File: src/rtl/bsg_wormhole_concentrator.sv
// Packet-atomic N:1 wormhole concentrator. Each input is buffered in a
// 2-entry FIFO, whole packets are arbitrated round-robin, and a saturating
// counter per input tallies the packets it has fully forwarded.
module bsg_wormhole_concentrator #(
  parameter int unsigned flit_width_p  = 32,
  parameter int unsigned num_in_p      = 4,
  parameter int unsigned cord_width_p  = 8,
  parameter int unsigned len_width_p   = 4,
  parameter int unsigned count_width_p = 16,
  localparam int unsigned link_width_lp = flit_width_p + 2
) (
  input  logic                              clk_i,
  input  logic                              reset_i,
  input  logic [num_in_p*link_width_lp-1:0] links_i,
  output logic [num_in_p*link_width_lp-1:0] links_o,
  input  logic [link_width_lp-1:0]          out_link_i,
  output logic [link_width_lp-1:0]          out_link_o,
  input  logic                              clear_i,
  output logic [num_in_p*count_width_p-1:0] packet_count_o
);

  localparam int unsigned sel_width_lp = $clog2(num_in_p);
  localparam logic [sel_width_lp:0] num_in_lp = (sel_width_lp+1)'(num_in_p);
  localparam logic [sel_width_lp-1:0] last_in_lp = sel_width_lp'(num_in_p - 1);

  localparam logic state_idle = 1'b0;
  localparam logic state_busy = 1'b1;

  logic [flit_width_p-1:0]  mem_q [num_in_p][2];
  logic [num_in_p-1:0]      wr_ptr_q, rd_ptr_q;
  logic [1:0]               fill_q [num_in_p];
  logic [count_width_p-1:0] count_q [num_in_p];

  logic                     state_q, state_d;
  logic [sel_width_lp-1:0]  last_grant_q, last_grant_d;
  logic [sel_width_lp-1:0]  owner_q, owner_d;
  logic [len_width_p-1:0]   remaining_q, remaining_d;

  logic [num_in_p-1:0]      in_v, enq, deq, full, nonempty;
  logic [flit_width_p-1:0]  in_data [num_in_p];
  logic [flit_width_p-1:0]  head [num_in_p];
  logic [sel_width_lp-1:0]  grant, sel;
  logic [sel_width_lp:0]    scan;
  logic                     out_v, out_ready, hs, done;
  logic [len_width_p-1:0]   hdr_len;
  logic                     unused_link_bits;

  // Unpack input links, derive FIFO status and drive the per-input ready
  always_comb begin
    links_o = '0;
    unused_link_bits = out_link_i[flit_width_p+1] ^ (^out_link_i[flit_width_p-1:0]);
    for (int i = 0; i < num_in_p; i++) begin
      in_v[i]     = links_i[i*link_width_lp + flit_width_p + 1];
      in_data[i]  = links_i[i*link_width_lp +: flit_width_p];
      full[i]     = (fill_q[i] == 2'd2);
      nonempty[i] = (fill_q[i] != 2'd0);
      enq[i]      = in_v[i] & ~full[i];
      head[i]     = mem_q[i][rd_ptr_q[i]];
      links_o[i*link_width_lp + flit_width_p] = ~full[i];
      unused_link_bits = unused_link_bits ^ links_i[i*link_width_lp + flit_width_p];
    end
  end

  // Round-robin pick: first non-empty input after last_grant, wrapping
  always_comb begin
    grant = '0;
    scan  = '0;
    // Walk downward so the nearest candidate is the last one written
    for (int k = num_in_p; k >= 1; k--) begin
      scan = {1'b0, last_grant_q} + (sel_width_lp+1)'(k);
      if (scan >= num_in_lp) scan = scan - num_in_lp;
      if (nonempty[scan[sel_width_lp-1:0]]) grant = scan[sel_width_lp-1:0];
    end
  end

  // Output mux and handshake; only the selected FIFO is ever dequeued
  always_comb begin
    sel        = (state_q == state_busy) ? owner_q : grant;
    out_v      = (state_q == state_busy) ? nonempty[owner_q] : (|nonempty);
    out_ready  = out_link_i[flit_width_p];
    hs         = out_v & out_ready;
    hdr_len    = head[sel][cord_width_p +: len_width_p];
    out_link_o = {out_v, 1'b0, head[sel]};
    deq        = '0;
    if (hs) deq[sel] = 1'b1;
  end

  // Packet FSM: a header locks the owner until its body has drained
  always_comb begin
    state_d      = state_q;
    owner_d      = owner_q;
    remaining_d  = remaining_q;
    last_grant_d = last_grant_q;
    done         = 1'b0;
    if (hs) begin
      if (state_q == state_idle) begin
        if (hdr_len == '0) begin
          done         = 1'b1;
          last_grant_d = grant;
        end else begin
          state_d     = state_busy;
          owner_d     = grant;
          remaining_d = hdr_len;
        end
      end else begin
        remaining_d = remaining_q - len_width_p'(1);
        if (remaining_q == len_width_p'(1)) begin
          state_d      = state_idle;
          last_grant_d = owner_q;
          done         = 1'b1;
        end
      end
    end
  end

  // Per-input 2-entry FIFOs
  always_ff @(posedge clk_i) begin
    if (reset_i) begin
      wr_ptr_q <= '0;
      rd_ptr_q <= '0;
      for (int i = 0; i < num_in_p; i++) fill_q[i] <= 2'd0;
    end else begin
      for (int i = 0; i < num_in_p; i++) begin
        if (enq[i]) begin
          mem_q[i][wr_ptr_q[i]] <= in_data[i];
          wr_ptr_q[i]           <= ~wr_ptr_q[i];
        end
        if (deq[i]) rd_ptr_q[i] <= ~rd_ptr_q[i];
        fill_q[i] <= fill_q[i] + 2'(enq[i]) - 2'(deq[i]);
      end
    end
  end

  // FSM and arbitration state
  always_ff @(posedge clk_i) begin
    if (reset_i) begin
      state_q      <= state_idle;
      last_grant_q <= last_in_lp;
      owner_q      <= '0;
      remaining_q  <= '0;
    end else begin
      state_q      <= state_d;
      last_grant_q <= last_grant_d;
      owner_q      <= owner_d;
      remaining_q  <= remaining_d;
    end
  end

  // Saturating packet counters; clear overrides a coincident completion
  always_ff @(posedge clk_i) begin
    if (reset_i || clear_i) begin
      for (int i = 0; i < num_in_p; i++) count_q[i] <= '0;
    end else if (done && (count_q[sel] != '1)) begin
      count_q[sel] <= count_q[sel] + count_width_p'(1);
    end
  end

  // Flatten counters onto the output bus
  always_comb begin
    packet_count_o = '0;
    for (int i = 0; i < num_in_p; i++) begin
      packet_count_o[i*count_width_p +: count_width_p] = count_q[i];
    end
  end

endmodule

File: config.mk
export PLATFORM = ihp-sg13g2
export DESIGN_NAME = bsg_wormhole_concentrator
export DESIGN_NICKNAME = d
export VERILOG_FILES = /design/src/rtl/bsg_wormhole_concentrator.sv
export SDC_FILE = /design/constraint.sdc
export NUM_CORES = 1
export LEC_CHECK = 0
export BUFFER_PORTS_ARGS = -buffer_cell sg13g2_buf_1
export CAP_MARGIN = 15
export CORE_UTILIZATION = 35
export DETAILED_ROUTE_END_ITERATION = 10
export HOLD_SLACK_MARGIN = 0.02
export PLACE_DENSITY = 0.58
export SLEW_MARGIN = 20
export SYNTH_ARGS = -nofsm -noshare
export SYNTH_HDL_FRONTEND = slang
export SYNTH_SLANG_ARGS = --single-unit
File: constraint.sdc
create_clock -name clk_i -period 2.57 [get_ports clk_i]
set_input_delay 0.514 -clock clk_i [delete_from_list [all_inputs] [get_ports clk_i]]
set_output_delay 0.514 -clock clk_i [all_outputs]
set_load 0.02 [all_outputs]
# After elaboration in Yosys (flattened, before gate mapping)
# Memory sizes are Yosys's and may differ from the RTL's.
# Index checks and enable logic that the tools add are counted.
# op_classes
n_addsub	18
magnitude_cmp	24
n_eq_ne	8
mux	85
bitwise_logic	32
n_reduce_logical	18
# ops
operator	n
32-bit two-way mux	18
64-bit two-way mux	4
32-bit demux with 1-bit select	4
32-bit binary-select mux with 2-bit select	1
2-bit two-way mux	17
1-bit two-way mux	31
2-bit by 3-bit < comparator with 1-bit output, second input constant	6
16-bit by 1-bit adder with 16-bit output, second input constant	1
2-bit greater-or-equal comparator, second input constant	8
16-bit two-way mux	1
16-bit != test, second input constant	1
1-bit inverter with 2-bit output	8
16-bit OR reduction	1
3-bit greater-or-equal comparator, second input constant	5
1-bit inverter	14
4-bit two-way mux	3
1-bit binary-select mux with 2-bit select	5
2-bit nonzero test	5
2-bit by 1-bit adder with 2-bit output	4
2-bit == test, second input constant	4
2-bit by 1-bit < comparator with 1-bit output, second input constant	4
2-bit by 1-bit subtractor with 2-bit output	4
2-bit by 1-bit subtractor with 2-bit output, second input constant	4
2-bit by 2-bit adder with 3-bit output, second input constant	2
other kinds (17)	30
# word_totals
reg_bits	17
mem_bits_rw	328
inputBits	173
out_inout_bits	234
wordCells	200
mem_count	3
# memory_table
memory	words	word_bits	rd	rd_clocked_by_memory_dff	write_ports	line_no	rtl
mem_q	4	64	4	0	4	29	logic [flit_width_p-1:0] mem_q [num_in_p][2];
count_q	4	16	5	0	4	32	logic [count_width_p-1:0] count_q [num_in_p];
fill_q	4	2	4	0	4	31	logic [1:0] fill_q [num_in_p];

# Longest topological paths before layout
# Gate-level depths: netlist of the first run.
# logic_depth
word_depth	24
ltp_mapped	18
depth_no_buf	10

# Worst setup path after synthesis of the first run
# No wires, ideal clock.
# synth_path
path_type	register -> register
start	mem fill_q[1][0]
end	mem count_q[0][10]
setup_ns	0.118
arrival_ns	2.265
t_required_ns	2.452
setup_slack_ns	0.187
path_stages_with_launch	17
path_buffers	6
period_less_slack_ns	2.383
cell_sequence	dfrbpq_1 > buf_16 > or2_1 > buf_8 > a221oi_1 > o21ai_1 > and2_1 > buf_8 > buf_16 > mux4_1 > nor4_2 > a21oi_2 > nor4_2 > nand2_2 > buf_4 > buf_8 > mux2_1
# synth_lines
element	line_no
start, declared	31
end, declared	32

==> results.md, run 1 <==
* Simple-Gate Fraction of Synth Area at 8.525%
* Setup Skew at 0.01276 ns
* Required arrival time at the worst endpoint at 2.74 ns
* Number of H-tree branching levels at 3
* Min-Delay Path Depth at 2
* # Taps at 0
* Clock-pin slew on the worst setup and hold paths at 0.03 ns
* Synthesized area at 33990 um2
* Predominant post-synthesis flop cell: sg13g2_dfrbpq_1
* Critical path endpoint category: register
* Final antenna-violating net count at 0
* Initial core utilization at 35.26%
* Vias per Instance at 5.549
* Worst Setup Start Kind: register
* Fraction of the mapped netlist area in compound gates at 3.475%
* Standard cell area after detailed placement at 37570 um2
* Per-cell routed wire length at 33.04 um
* Number of max-fanout violations in the final report at 0
* Detailed Routing Iterations Pass 1 at 5
* Count of endpoints failing hold in the final timing report at 0
* Max transition margin at 80.82%
* Clock sinks at 345
* Fillers at 5680
* Portion of the post-synthesis area used by sequential elements at 49.72%
* Total track usage at 7.891%
* Final cell utilization of the core at 41.98%
* Clock root buffer: sg13g2_buf_16
* Power density cells at 595.2 nW/um2
* DRT Wirelength at 74440 um
* Max-slew violation total from the final report at 0
* N_diodes at 0
* Hold-critical path endpoint: count_q[1][15]
* Synthesis-to-finish area growth at 19.06%
* Setup TNS at 0 ns
* Post-route clock period utilization at 95.41%
* Metal2 routed wirelength after detailed routing at 40130 um
* Clk Latency, worst-skew pair at 0.29 ns
* Highest signal layer in the routed design: Metal4
* Worst setup path class: reg -> reg
* Share of the synthesized netlist area taken by xor and xnor gates at 1.623%
* Number of buffers added on ports at 236
* CTS Buf Count at 53
* Critical path's slowest cell: sg13g2_and4_2
* Fraction of synthesized area in multiplexers at 27.18%
* Yosys reg bits at 345
* Number of core rows at 82
* Routed length on Metal4 at 1460 um
* Post-Syn Instances at 1571
* Reg-to-Reg Start: fill_q[1][1]
* Hold-fix buffers, CTS at 0
* Count of max-cap constraint violations at 0
* Initial drt markers at 577
* Die Footprint at 120200 um2
* Maximum number of pins on one net before global-route repair at 9
* Most frequent standard cell in the layout excluding fill and tap cells: sg13g2_mux2_1
* Arrival time at the worst endpoint at 2.62 ns
* Maximum clock rate at 407.8 MHz
* Critical path buffers and inverters at 6
* Detailed-route DRC error count at 0
* Via count at 12500
* TritonCTS clock tree: built
* Remaining global-route overflow at 0
* Max IR drop VDD at 10.82 mV
* Startpoint of the worst hold path: count_q[1][15]
* Dominant combinational cell family by area after synthesis: multiplexers
* Die X-Extent at 346.6 um
* Cell variety after synth at 44
* Global-route wire length before repair at 107900 um
* Vias in the first global route at 13400
* Number of nets in the finished design at 2422
* Die height at 346.6 um
* Worst-case register-to-register setup slack at 0.12 ns
* Hold WC Path Type: reg -> reg
* Series of cell instances along the critical path: or2_1, a221oi_1, o21ai_1, buf_2, nand2_2, buf_8, buf_1, mux2_1, nor4_2, and4_2, nor4_2, buf_2, buf_1, nand2_2, buf_2, mux2_1
* Critical register-to-register path endpoint: count_q[0][0]
* Critical-path maximum fanout at 5
* Actual transition at the worst max-transition pin at 0.4810 ns
* Final period demand of the worst path at 2.452 ns
* Reported leakage power at 3748 nW
* Number of warning messages in the yosys log at 1
* Dominant cell type by count on the critical path: sg13g2_buf_2
* Crit path from: fill_q[1][1]
* GP Congestion at 0.5438
* Routed length on Metal3 at 32850 um
* Slowest cell delay on critical path at 0.25 ns
* Syn_area_per_cell at 21.64 um2
* Dominant delay contributor by cell family on the critical path: simple AND/OR/NAND/NOR gates
* Critical path depth at 16
* Top library cells by usage in the layout, fill and taps aside: sg13g2_mux2_1 (396), sg13g2_buf_1 (361), sg13g2_tiehi (345), sg13g2_dfrbpq_1 (343), sg13g2_tielo (133)
* Maximum buffer depth of the clock tree at 3
* Number of cells traversed by the worst register-to-register path at 16
* Detail Placement HPWL at 59450 um
* Final count of negative-setup-slack endpoints at 0
* Std-Cell Core Area at 96410 um2
* I/O pin count at 407
* Initial antenna violation count at 0
* Run status: complete, no violations
* Hold Slack at 0.3060 ns
* Non-Filler Cell Area, Final at 40470 um2
* Share of post-route cells with drive strength above 1 at 7.146%
-- worst reg2reg max path, stage delays in order (launching register included) --
cell	delay [ns]
sg13g2_dfrbpq_1	0.19
sg13g2_or2_1	0.15
sg13g2_a221oi_1	0.23
sg13g2_o21ai_1	0.13
sg13g2_buf_2	0.11
sg13g2_nand2_2	0.09
sg13g2_buf_8	0.11
sg13g2_buf_1	0.10
sg13g2_mux2_1	0.21
sg13g2_nor4_2	0.18
sg13g2_and4_2	0.25
sg13g2_nor4_2	0.05
sg13g2_buf_2	0.10
sg13g2_buf_1	0.08
sg13g2_nand2_2	0.05
sg13g2_buf_2	0.13
sg13g2_mux2_1	0.18
-- cells in the mapped netlist, drive strengths merged (7+ instances only) --
| library cell | n | share of area (%) |
|---|---|---|
| nand2b | 10 | 0.27 |
| nand3 | 74 | 2.0 |
| o21ai | 61 | 1.6 |
| a21o | 12 | 0.45 |
| nor2 | 46 | 0.99 |
| a21oi | 35 | 0.95 |
| nand4 | 9 | 0.29 |
| and2 | 38 | 1.0 |
| mux4 | 45 | 5.0 |
| xor2 | 15 | 0.64 |
| buf | 275 | 9.0 |
| dfrbpq | 345 | 50 |
| xnor2 | 23 | 0.98 |
| inv | 22 | 0.41 |
| nand2 | 46 | 1.0 |
| and4 | 10 | 0.43 |
| mux2 | 413 | 22 |
| and3 | 13 | 0.49 |
| nor3 | 40 | 1.1 |
| nor4 | 7 | 0.32 |
| a221oi | 9 | 0.38 |
-- metrics by stage --
step | setup WS (ns) | power, W | instances
3_3_place_gp | -0.02457 | 0.01891 | 2178
4_1_cts | 0.02799 | 0.02410 | 2240
5_1_grt | -0.02650 | 0.02515 | 2253
2_1_floorplan | 0.1873 | 0.01742 | 2047
3_5_place_dp | -0.02534 | 0.01905 | 2178
6_report | 0.1180 | 0.02409 | 2253
-- worst max path at each step --
stage | endpoint | slack [ns]
after floorplan | count_q[0][10] | 0.19
after global placement | count_q[1][14] | -0.02
after detailed placement | count_q[1][10] | -0.03
after CTS | count_q[2][5] | 0.03
after global routing | out_link_o[12] | -0.03
final | count_q[0][0] | 0.12
-- cell type report --
class | count | area, um2 | share of cell area [%]
multi-input combinational | 927 | 13910 | 34.36
clock inverter | 1 | 5.443 | 0.01345
clock buffer | 58 | 2631 | 6.501
sequential | 345 | 16900 | 41.77
timing repair buffer | 422 | 3415 | 8.438
inverter | 22 | 137.9 | 0.3407
tie | 478 | 3469 | 8.572
-- report_power, final --
group          switching, W  internal [W]
Sequential         0.000718       0.00990
Combinational       0.00393       0.00459
Clock               0.00167       0.00328
Total               0.00632        0.0178
-- per-layer routing --
metal | up-vias | GRT usage, %
Metal5 | - | 0
Metal4 | 0 | 0.003501
Metal3 | 232 | 12.63
Metal2 | 5645 | 19.58
Metal1 | 6625 | -
-- flip-flops by register name, indices dropped and copies added (netlist names) --
| name | flops |
|---|---|
| mem_q | 256 |
| count_q | 64 |
| owner_q | 2 |
| state_q | 1 |
| remaining_q | 4 |
| last_grant_q | 2 |
| fill_q | 8 |
| rd_ptr_q | 4 |
| wr_ptr_q | 4 |
-- kinds of logic (layout without fill, tap and decap cells) --
family          Yosys count  in the layout
buf+inv                 297            503
other cells               2            478
simple gates            312            312
xor+xnor                 38             38
mux                     458            458
flops                   345            345
compound gates          119            119
-- repair_timing --
item	4_1_cts	5_1_grt
resized for setup	9	27
setup endpoints to repair	32	92
pin swaps	1	13
setup buffers	3	13
cloned	0	0
Power figures use the tool's default switching activity.
==> run 2, diff against run 1 <==
Settings changed: CORE_MARGIN set to 30, CTS_BUF_LIST set to sg13g2_buf_4 sg13g2_buf_8 sg13g2_buf_16, CTS_CLUSTER_DIAMETER set to 120.
==> run 2 against run 1 <==
  * Register-to-register slack lost 0.03 ns
  * Sequential power about the same
  * Via count rose by 0.95%
  * Combinational power is 4.1% higher
  * Die area grew 15%
  * Critical endpoint is now count_q[0][3]
  * Final cell count rose by 1.2%
  * Utilization is 0.31 points higher
==> results.md, run 2 (synthesized netlist as in run 1, its figures left out) <==
* Run status: complete, no violations
* Clock sinks at 345
* Number of H-tree branching levels at 3
* Number of instances in the placed design at 2192
* TritonCTS clock tree: built
* Worst setup path class: reg -> reg
* Top library cells by usage in the layout, fill and taps aside: sg13g2_mux2_1 (396), sg13g2_buf_1 (378), sg13g2_tiehi (345), sg13g2_dfrbpq_1 (340), sg13g2_tielo (133)
* Setup Skew at 0.01543 ns
* Vias in the first global route at 13680
* Number of max-fanout violations in the final report at 0
* Die X-Extent at 371.6 um
* Power density cells at 599.4 nW/um2
* Number of nets in the finished design at 2450
* Clk Latency, worst-skew pair at 0.29 ns
* Detail Placement HPWL at 66340 um
* Fillers at 5764
* Worst-case register-to-register setup slack at 0.09 ns
* Hold WC Path Type: reg -> reg
* Global-route wire length before repair at 115100 um
* # Taps at 0
* Number of flip-flops in the largest register at 256
* Max transition margin at 78.29%
* Hold Slack at 0.3080 ns
* Arrival time at the worst endpoint at 2.65 ns
* Final count of negative-setup-slack endpoints at 0
* Per-cell routed wire length at 35.74 um
* Vias per Instance at 5.533
* Std-Cell Core Area at 96410 um2
* Via count at 12620
* Initial core utilization at 35.26%
* Reported leakage power at 3713 nW
* Clock-pin slew on the worst setup and hold paths at 0.03 ns
* Max IR drop VDD at 14.09 mV
* Maximum number of pins on one net before global-route repair at 9
* Count of max-cap constraint violations at 0
* Final antenna-violating net count at 0
* Maximum clock rate at 403.1 MHz
* Maximum buffer depth of the clock tree at 3
* Synthesis-to-finish area growth at 19.93%
* Critical-path maximum fanout at 4
* Number of cells traversed by the worst register-to-register path at 22
* Initial drt markers at 594
* Final period demand of the worst path at 2.481 ns
* Remaining global-route overflow at 0
* CTS Buf Count at 53
* Total track usage at 7.485%
* N_diodes at 0
* Count of endpoints failing hold in the final timing report at 0
* Capturing instance or port of the critical path: count_q[0][3]
* Post-route clock period utilization at 96.53%
* Initial antenna violation count at 2
* Number of buffers added on ports at 236
* Actual transition at the worst max-transition pin at 0.5443 ns
* Reg-to-Reg Start: fill_q[1][1]
* I/O pin count at 407
* Most frequent standard cell in the layout excluding fill and tap cells: sg13g2_mux2_1
* Max-slew violation total from the final report at 0
* Setup repair after global routing missed its margin: yes
* Detailed-route DRC error count at 0
* Required arrival time at the worst endpoint at 2.74 ns
* Clock root buffer: sg13g2_buf_16
* Final cell utilization of the core at 42.28%
* Share of post-route cells with drive strength above 1 at 7.891%
* Crit path from: fill_q[1][1]
* Worst Setup Start Kind: register
* Detailed Routing Iterations Pass 1 at 4
* Number of core rows at 82
* Critical path endpoint category: register
* Hold-fix buffers, CTS at 0
* Non-filler instance count after layout at 2281
* GP Congestion at 0.5336
* Critical register-to-register path endpoint: count_q[0][3]
* Die Footprint at 138100 um2
* DRT Wirelength at 81520 um
* Die height at 371.6 um
-- run 2: worst min path at each step --
stage / start / end / slack (ns) / depth (start not counted)
floorplan: owner_q[0] / owner_q[0] / 0.29 / 2
global route: mem_q[1][5] / mem_q[1][5] / 0.32 / 1
finish: count_q[1][14] / count_q[1][14] / 0.31 / 2
CTS: count_q[1][14] / count_q[1][14] / 0.31 / 2
detailed placement: count_q[1][14] / count_q[1][14] / 0.30 / 2
global placement: count_q[1][15] / count_q[1][15] / 0.29 / 2
-- run 2: worst max-delay path: stages, from the launching register on --
cell,delay (ns)
sg13g2_dfrbpq_2,0.19
sg13g2_or2_1,0.15
sg13g2_a221oi_1,0.24
sg13g2_o21ai_1,0.15
sg13g2_buf_1,0.10
sg13g2_buf_1,0.07
sg13g2_buf_1,0.07
sg13g2_buf_1,0.06
sg13g2_buf_1,0.07
sg13g2_buf_1,0.06
sg13g2_buf_1,0.06
sg13g2_buf_1,0.07
sg13g2_buf_1,0.07
sg13g2_buf_1,0.07
sg13g2_buf_1,0.07
sg13g2_buf_1,0.07
sg13g2_buf_1,0.07
sg13g2_buf_1,0.06
sg13g2_buf_1,0.07
sg13g2_a221oi_1,0.23
sg13g2_or3_2,0.18
sg13g2_buf_1,0.11
sg13g2_o21ai_1,0.06
-- run 2: area by class of cell --
cell class	count	area, um2	area share (%)
clock inverter	1	5.443	0.01335
sequential	345	16910	41.48
inverter	22	137.9	0.3383
clock buffer	58	2631	6.454
multi-input combinational	927	13910	34.12
tie	478	3469	8.510
timing repair buffer	450	3703	9.084
-- run 2: where the power goes --
part / switching, W / internal, W
clock network: 0.00165 / 0.00328
registers: 0.000723 / 0.00990
logic: 0.00411 / 0.00476
total: 0.00649 / 0.0179
-- run 2: layer usage --
layer	up-vias	part of all wire, %	routed length, um	track usage, %
Metal5	-	0.058	47	0
Metal4	6	1.6	1341	0.07285
Metal3	237	43	35050	11.82
Metal2	5696	55	45090	18.72
Metal1	6682	-	-	-
-- run 2: timing repair --
item | CTS | global route
gates resized for setup | 7 | 37
pin swaps | 2 | 16
setup buffers | 20 | 15
endpoints found under the setup margin | 39 | 94
-- run 2: through the flow --
step	cell area [um2]	power, W	setup TNS (ns)	setup WS, ns
2_1_floorplan	37450	0.01742	0	0.1873
6_report	40770	0.02443	0	0.08927
3_5_place_dp	37720	0.01917	-0.07190	-0.02135
3_3_place_gp	37720	0.01904	0	0.01343
5_1_grt	40770	0.02554	-1.157	-0.05741
4_1_cts	40540	0.02436	0	0.001748
==> run 3, diff against run 2 <==
Settings changed: PLACE_DENSITY 0.58 to unset, PLACE_DENSITY_LB_ADDON set to 0.3.
==> run 3 against run 2 <==
  * Power is 1.3% lower
  * Highest routed layer unchanged
  * Sequential power hardly changed
  * Fmax is 0.56% higher
  * Utilization is 0.15 points lower
  * Global-route usage is 0.18 points lower
  * Final area is 0.36% lower
  * First-iteration DRC count is 3.5% higher
  * Non-clock buffer count is 15 lower
  * Worst hold slack better by 0.0014 ns
  * Final cell count is 0.66% lower
==> results.md, run 3 (synthesized netlist as in run 1, its figures left out) <==
* Worst-case register-to-register setup slack at 0.10 ns
* Most frequent standard cell in the layout excluding fill and tap cells: sg13g2_mux2_1
* Number of nets in the finished design at 2435
* Detailed-route DRC error count at 0
* Slowest cell delay on critical path at 0.34 ns
* PnR worst setup slack at 0.1032 ns
* Reg-to-Reg Start: fill_q[2][0]
* Number of buffers added on ports at 236
* Overall power after layout at 0.02412 W
* Clock-pin slew on the worst setup and hold paths at 0.02 ns
* Maximum clock rate at 405.4 MHz
* Post-route clock period utilization at 95.98%
* Clk Latency, worst-skew pair at 0.28 ns
* Max transition margin at 74.56%
* I/O pin count at 407
* Via count at 12520
* Placement Setup Slack at 0.05962 ns
* Share of post-route cells with drive strength above 1 at 6.973%
* Non-Filler Cell Area, Final at 40620 um2
* Number of cells traversed by the worst register-to-register path at 15
* Vias in the first global route at 13510
* Count of max-cap constraint violations at 0
* Hold-critical path endpoint: count_q[2][14]
* Hold-fix buffers, CTS at 0
* Die height at 371.6 um
* Detail Placement HPWL at 65430 um
* Final count of negative-setup-slack endpoints at 0
* Global-route wire length before repair at 112600 um
* Critical path endpoint category: register
* Maximum buffer depth of the clock tree at 3
* Die Footprint at 138100 um2
* Startpoint of the worst hold path: count_q[2][14]
* Setup Skew at 0.01064 ns
* Run status: complete, no violations
* Initial drt markers at 615
* Number of core rows at 82
* Metal2 routed wirelength after detailed routing at 43750 um
* Worst setup path class: reg -> reg
* DRT Wirelength at 79800 um
* Max IR drop VDD at 7.688 mV
* Initial antenna violation count at 0
* Final period demand of the worst path at 2.467 ns
* Total track usage at 7.303%
* Number of H-tree branching levels at 3
* N_diodes at 0
* Power density cells at 593.9 nW/um2
* Max-slew violation total from the final report at 0
* Count of endpoints failing hold in the final timing report at 0
* Clock sinks at 345
* # Taps at 0
* Final antenna-violating net count at 0
* Hold WC Path Type: reg -> reg
* Die X-Extent at 371.6 um
* CTS Buf Count at 53
* Routed length on Metal3 at 34720 um
* Routed length on Metal4 at 1204 um
* Arrival time at the worst endpoint at 2.63 ns
* Detailed Routing Iterations Pass 1 at 4
* Critical path's slowest cell: sg13g2_or4_2
* Actual transition at the worst max-transition pin at 0.6379 ns
* Clock root buffer: sg13g2_buf_16
* Top library cells by usage in the layout, fill and taps aside: sg13g2_mux2_1 (395), sg13g2_buf_1 (378), sg13g2_dfrbpq_1 (345), sg13g2_tiehi (345), sg13g2_tielo (133)
* Per-cell routed wire length at 35.21 um
* Critical-path maximum fanout at 8
* Std-Cell Core Area at 96410 um2
* Remaining global-route overflow at 0
* Series of cell instances along the critical path: buf_1, or4_2, a21o_1, nand4_1, buf_2, nand4_1, buf_4, a221oi_1, buf_2, and4_2, nor4_2, buf_1, nand2_2, buf_4, mux2_1
* Required arrival time at the worst endpoint at 2.73 ns
* Maximum number of pins on one net before global-route repair at 9
* Reported leakage power at 3745 nW
* Crit path from: fill_q[2][0]
* GP Congestion at 0.5326
* Synthesis-to-finish area growth at 19.50%
* Min-Delay Path Depth at 2
* Vias per Instance at 5.524
* Standard cell area after detailed placement at 37750 um2
* Dominant delay contributor by cell family on the critical path: simple AND/OR/NAND/NOR gates
* Critical register-to-register path endpoint: count_q[0][14]
* Worst Setup Start Kind: register
* Number of max-fanout violations in the final report at 0
* Critical path buffers and inverters at 6
* Initial core utilization at 35.26%
* Number of flip-flops in the largest register at 256
* TritonCTS clock tree: built
[run 3: changes by cell type in the layout (fill, tap and decap cells not counted), sizes merged]
cell / delta
buf: -15
[run 3: what timing repair did]
item                       4_1_cts  5_1_grt
gates resized for setup          9       28
setup endpoints to repair       21       91
setup buffers                    0       10
pin swaps                        0       10
[run 3: worst max-delay path by stage]
stage                      to  slack [ns]  cells after the start
2_1_floorplan  count_q[0][10]        0.19                     16
3_3_place_gp    count_q[3][2]        0.10                     13
3_5_place_dp    count_q[0][1]        0.06                     15
4_1_cts         out_link_o[6]        0.03                      9
5_1_grt        out_link_o[23]       -0.02                     10
6_report       count_q[0][14]        0.10                     15
[run 3: per-layer routing]
metal / vias up / share of wire (%) / track usage [%]
Metal1: 6669 / - / -
Metal2: 5673 / 55 / 18.11
Metal3: 173 / 44 / 11.67
Metal4: 2 / 1.5 / 0.003035
Metal5: - / 0.15 / 0.04188
[run 3: stage by stage]
step | instances | hold WS [ns] | utilization [%] | setup TNS [ns]
3_3_place_gp | 2197 | 0.2923 | 39.15 | 0
4_1_cts | 2256 | 0.3074 | 41.92 | 0
6_report | 2266 | 0.3094 | 42.13 | 0
2_1_floorplan | 2047 | 0.2885 | - | 0
3_5_place_dp | 2197 | 0.3005 | 39.15 | 0
5_1_grt | 2266 | 0.3227 | 42.13 | -0.1106
[run 3: power breakdown]
| group | internal [W] | total [W] | switching (W) |
|---|---|---|---|
| combinational | 0.00458 | 0.00859 | 0.00401 |
| clock | 0.00328 | 0.00494 | 0.00166 |
| sequential | 0.00990 | 0.0106 | 0.000700 |
[run 3: worst register-to-register path, stage by stage (launching register included)]
cell,delay (ns)
sg13g2_dfrbpq_1,0.20
sg13g2_buf_1,0.13
sg13g2_or4_2,0.34
sg13g2_a21o_1,0.15
sg13g2_nand4_1,0.05
sg13g2_buf_2,0.09
sg13g2_nand4_1,0.12
sg13g2_buf_4,0.11
sg13g2_a221oi_1,0.21
sg13g2_buf_2,0.16
sg13g2_and4_2,0.22
sg13g2_nor4_2,0.08
sg13g2_buf_1,0.08
sg13g2_nand2_2,0.08
sg13g2_buf_4,0.15
sg13g2_mux2_1,0.18
[run 3: area by class of cell]
type / instances / area, um2
fill: 5662 / 55790
sequential: 345 / 16900
multi-input combinational: 927 / 13920
timing repair buffer: 435 / 3560
tie: 478 / 3469
clock buffer: 58 / 2631
inverter: 22 / 137.9
clock inverter: 1 / 5.443
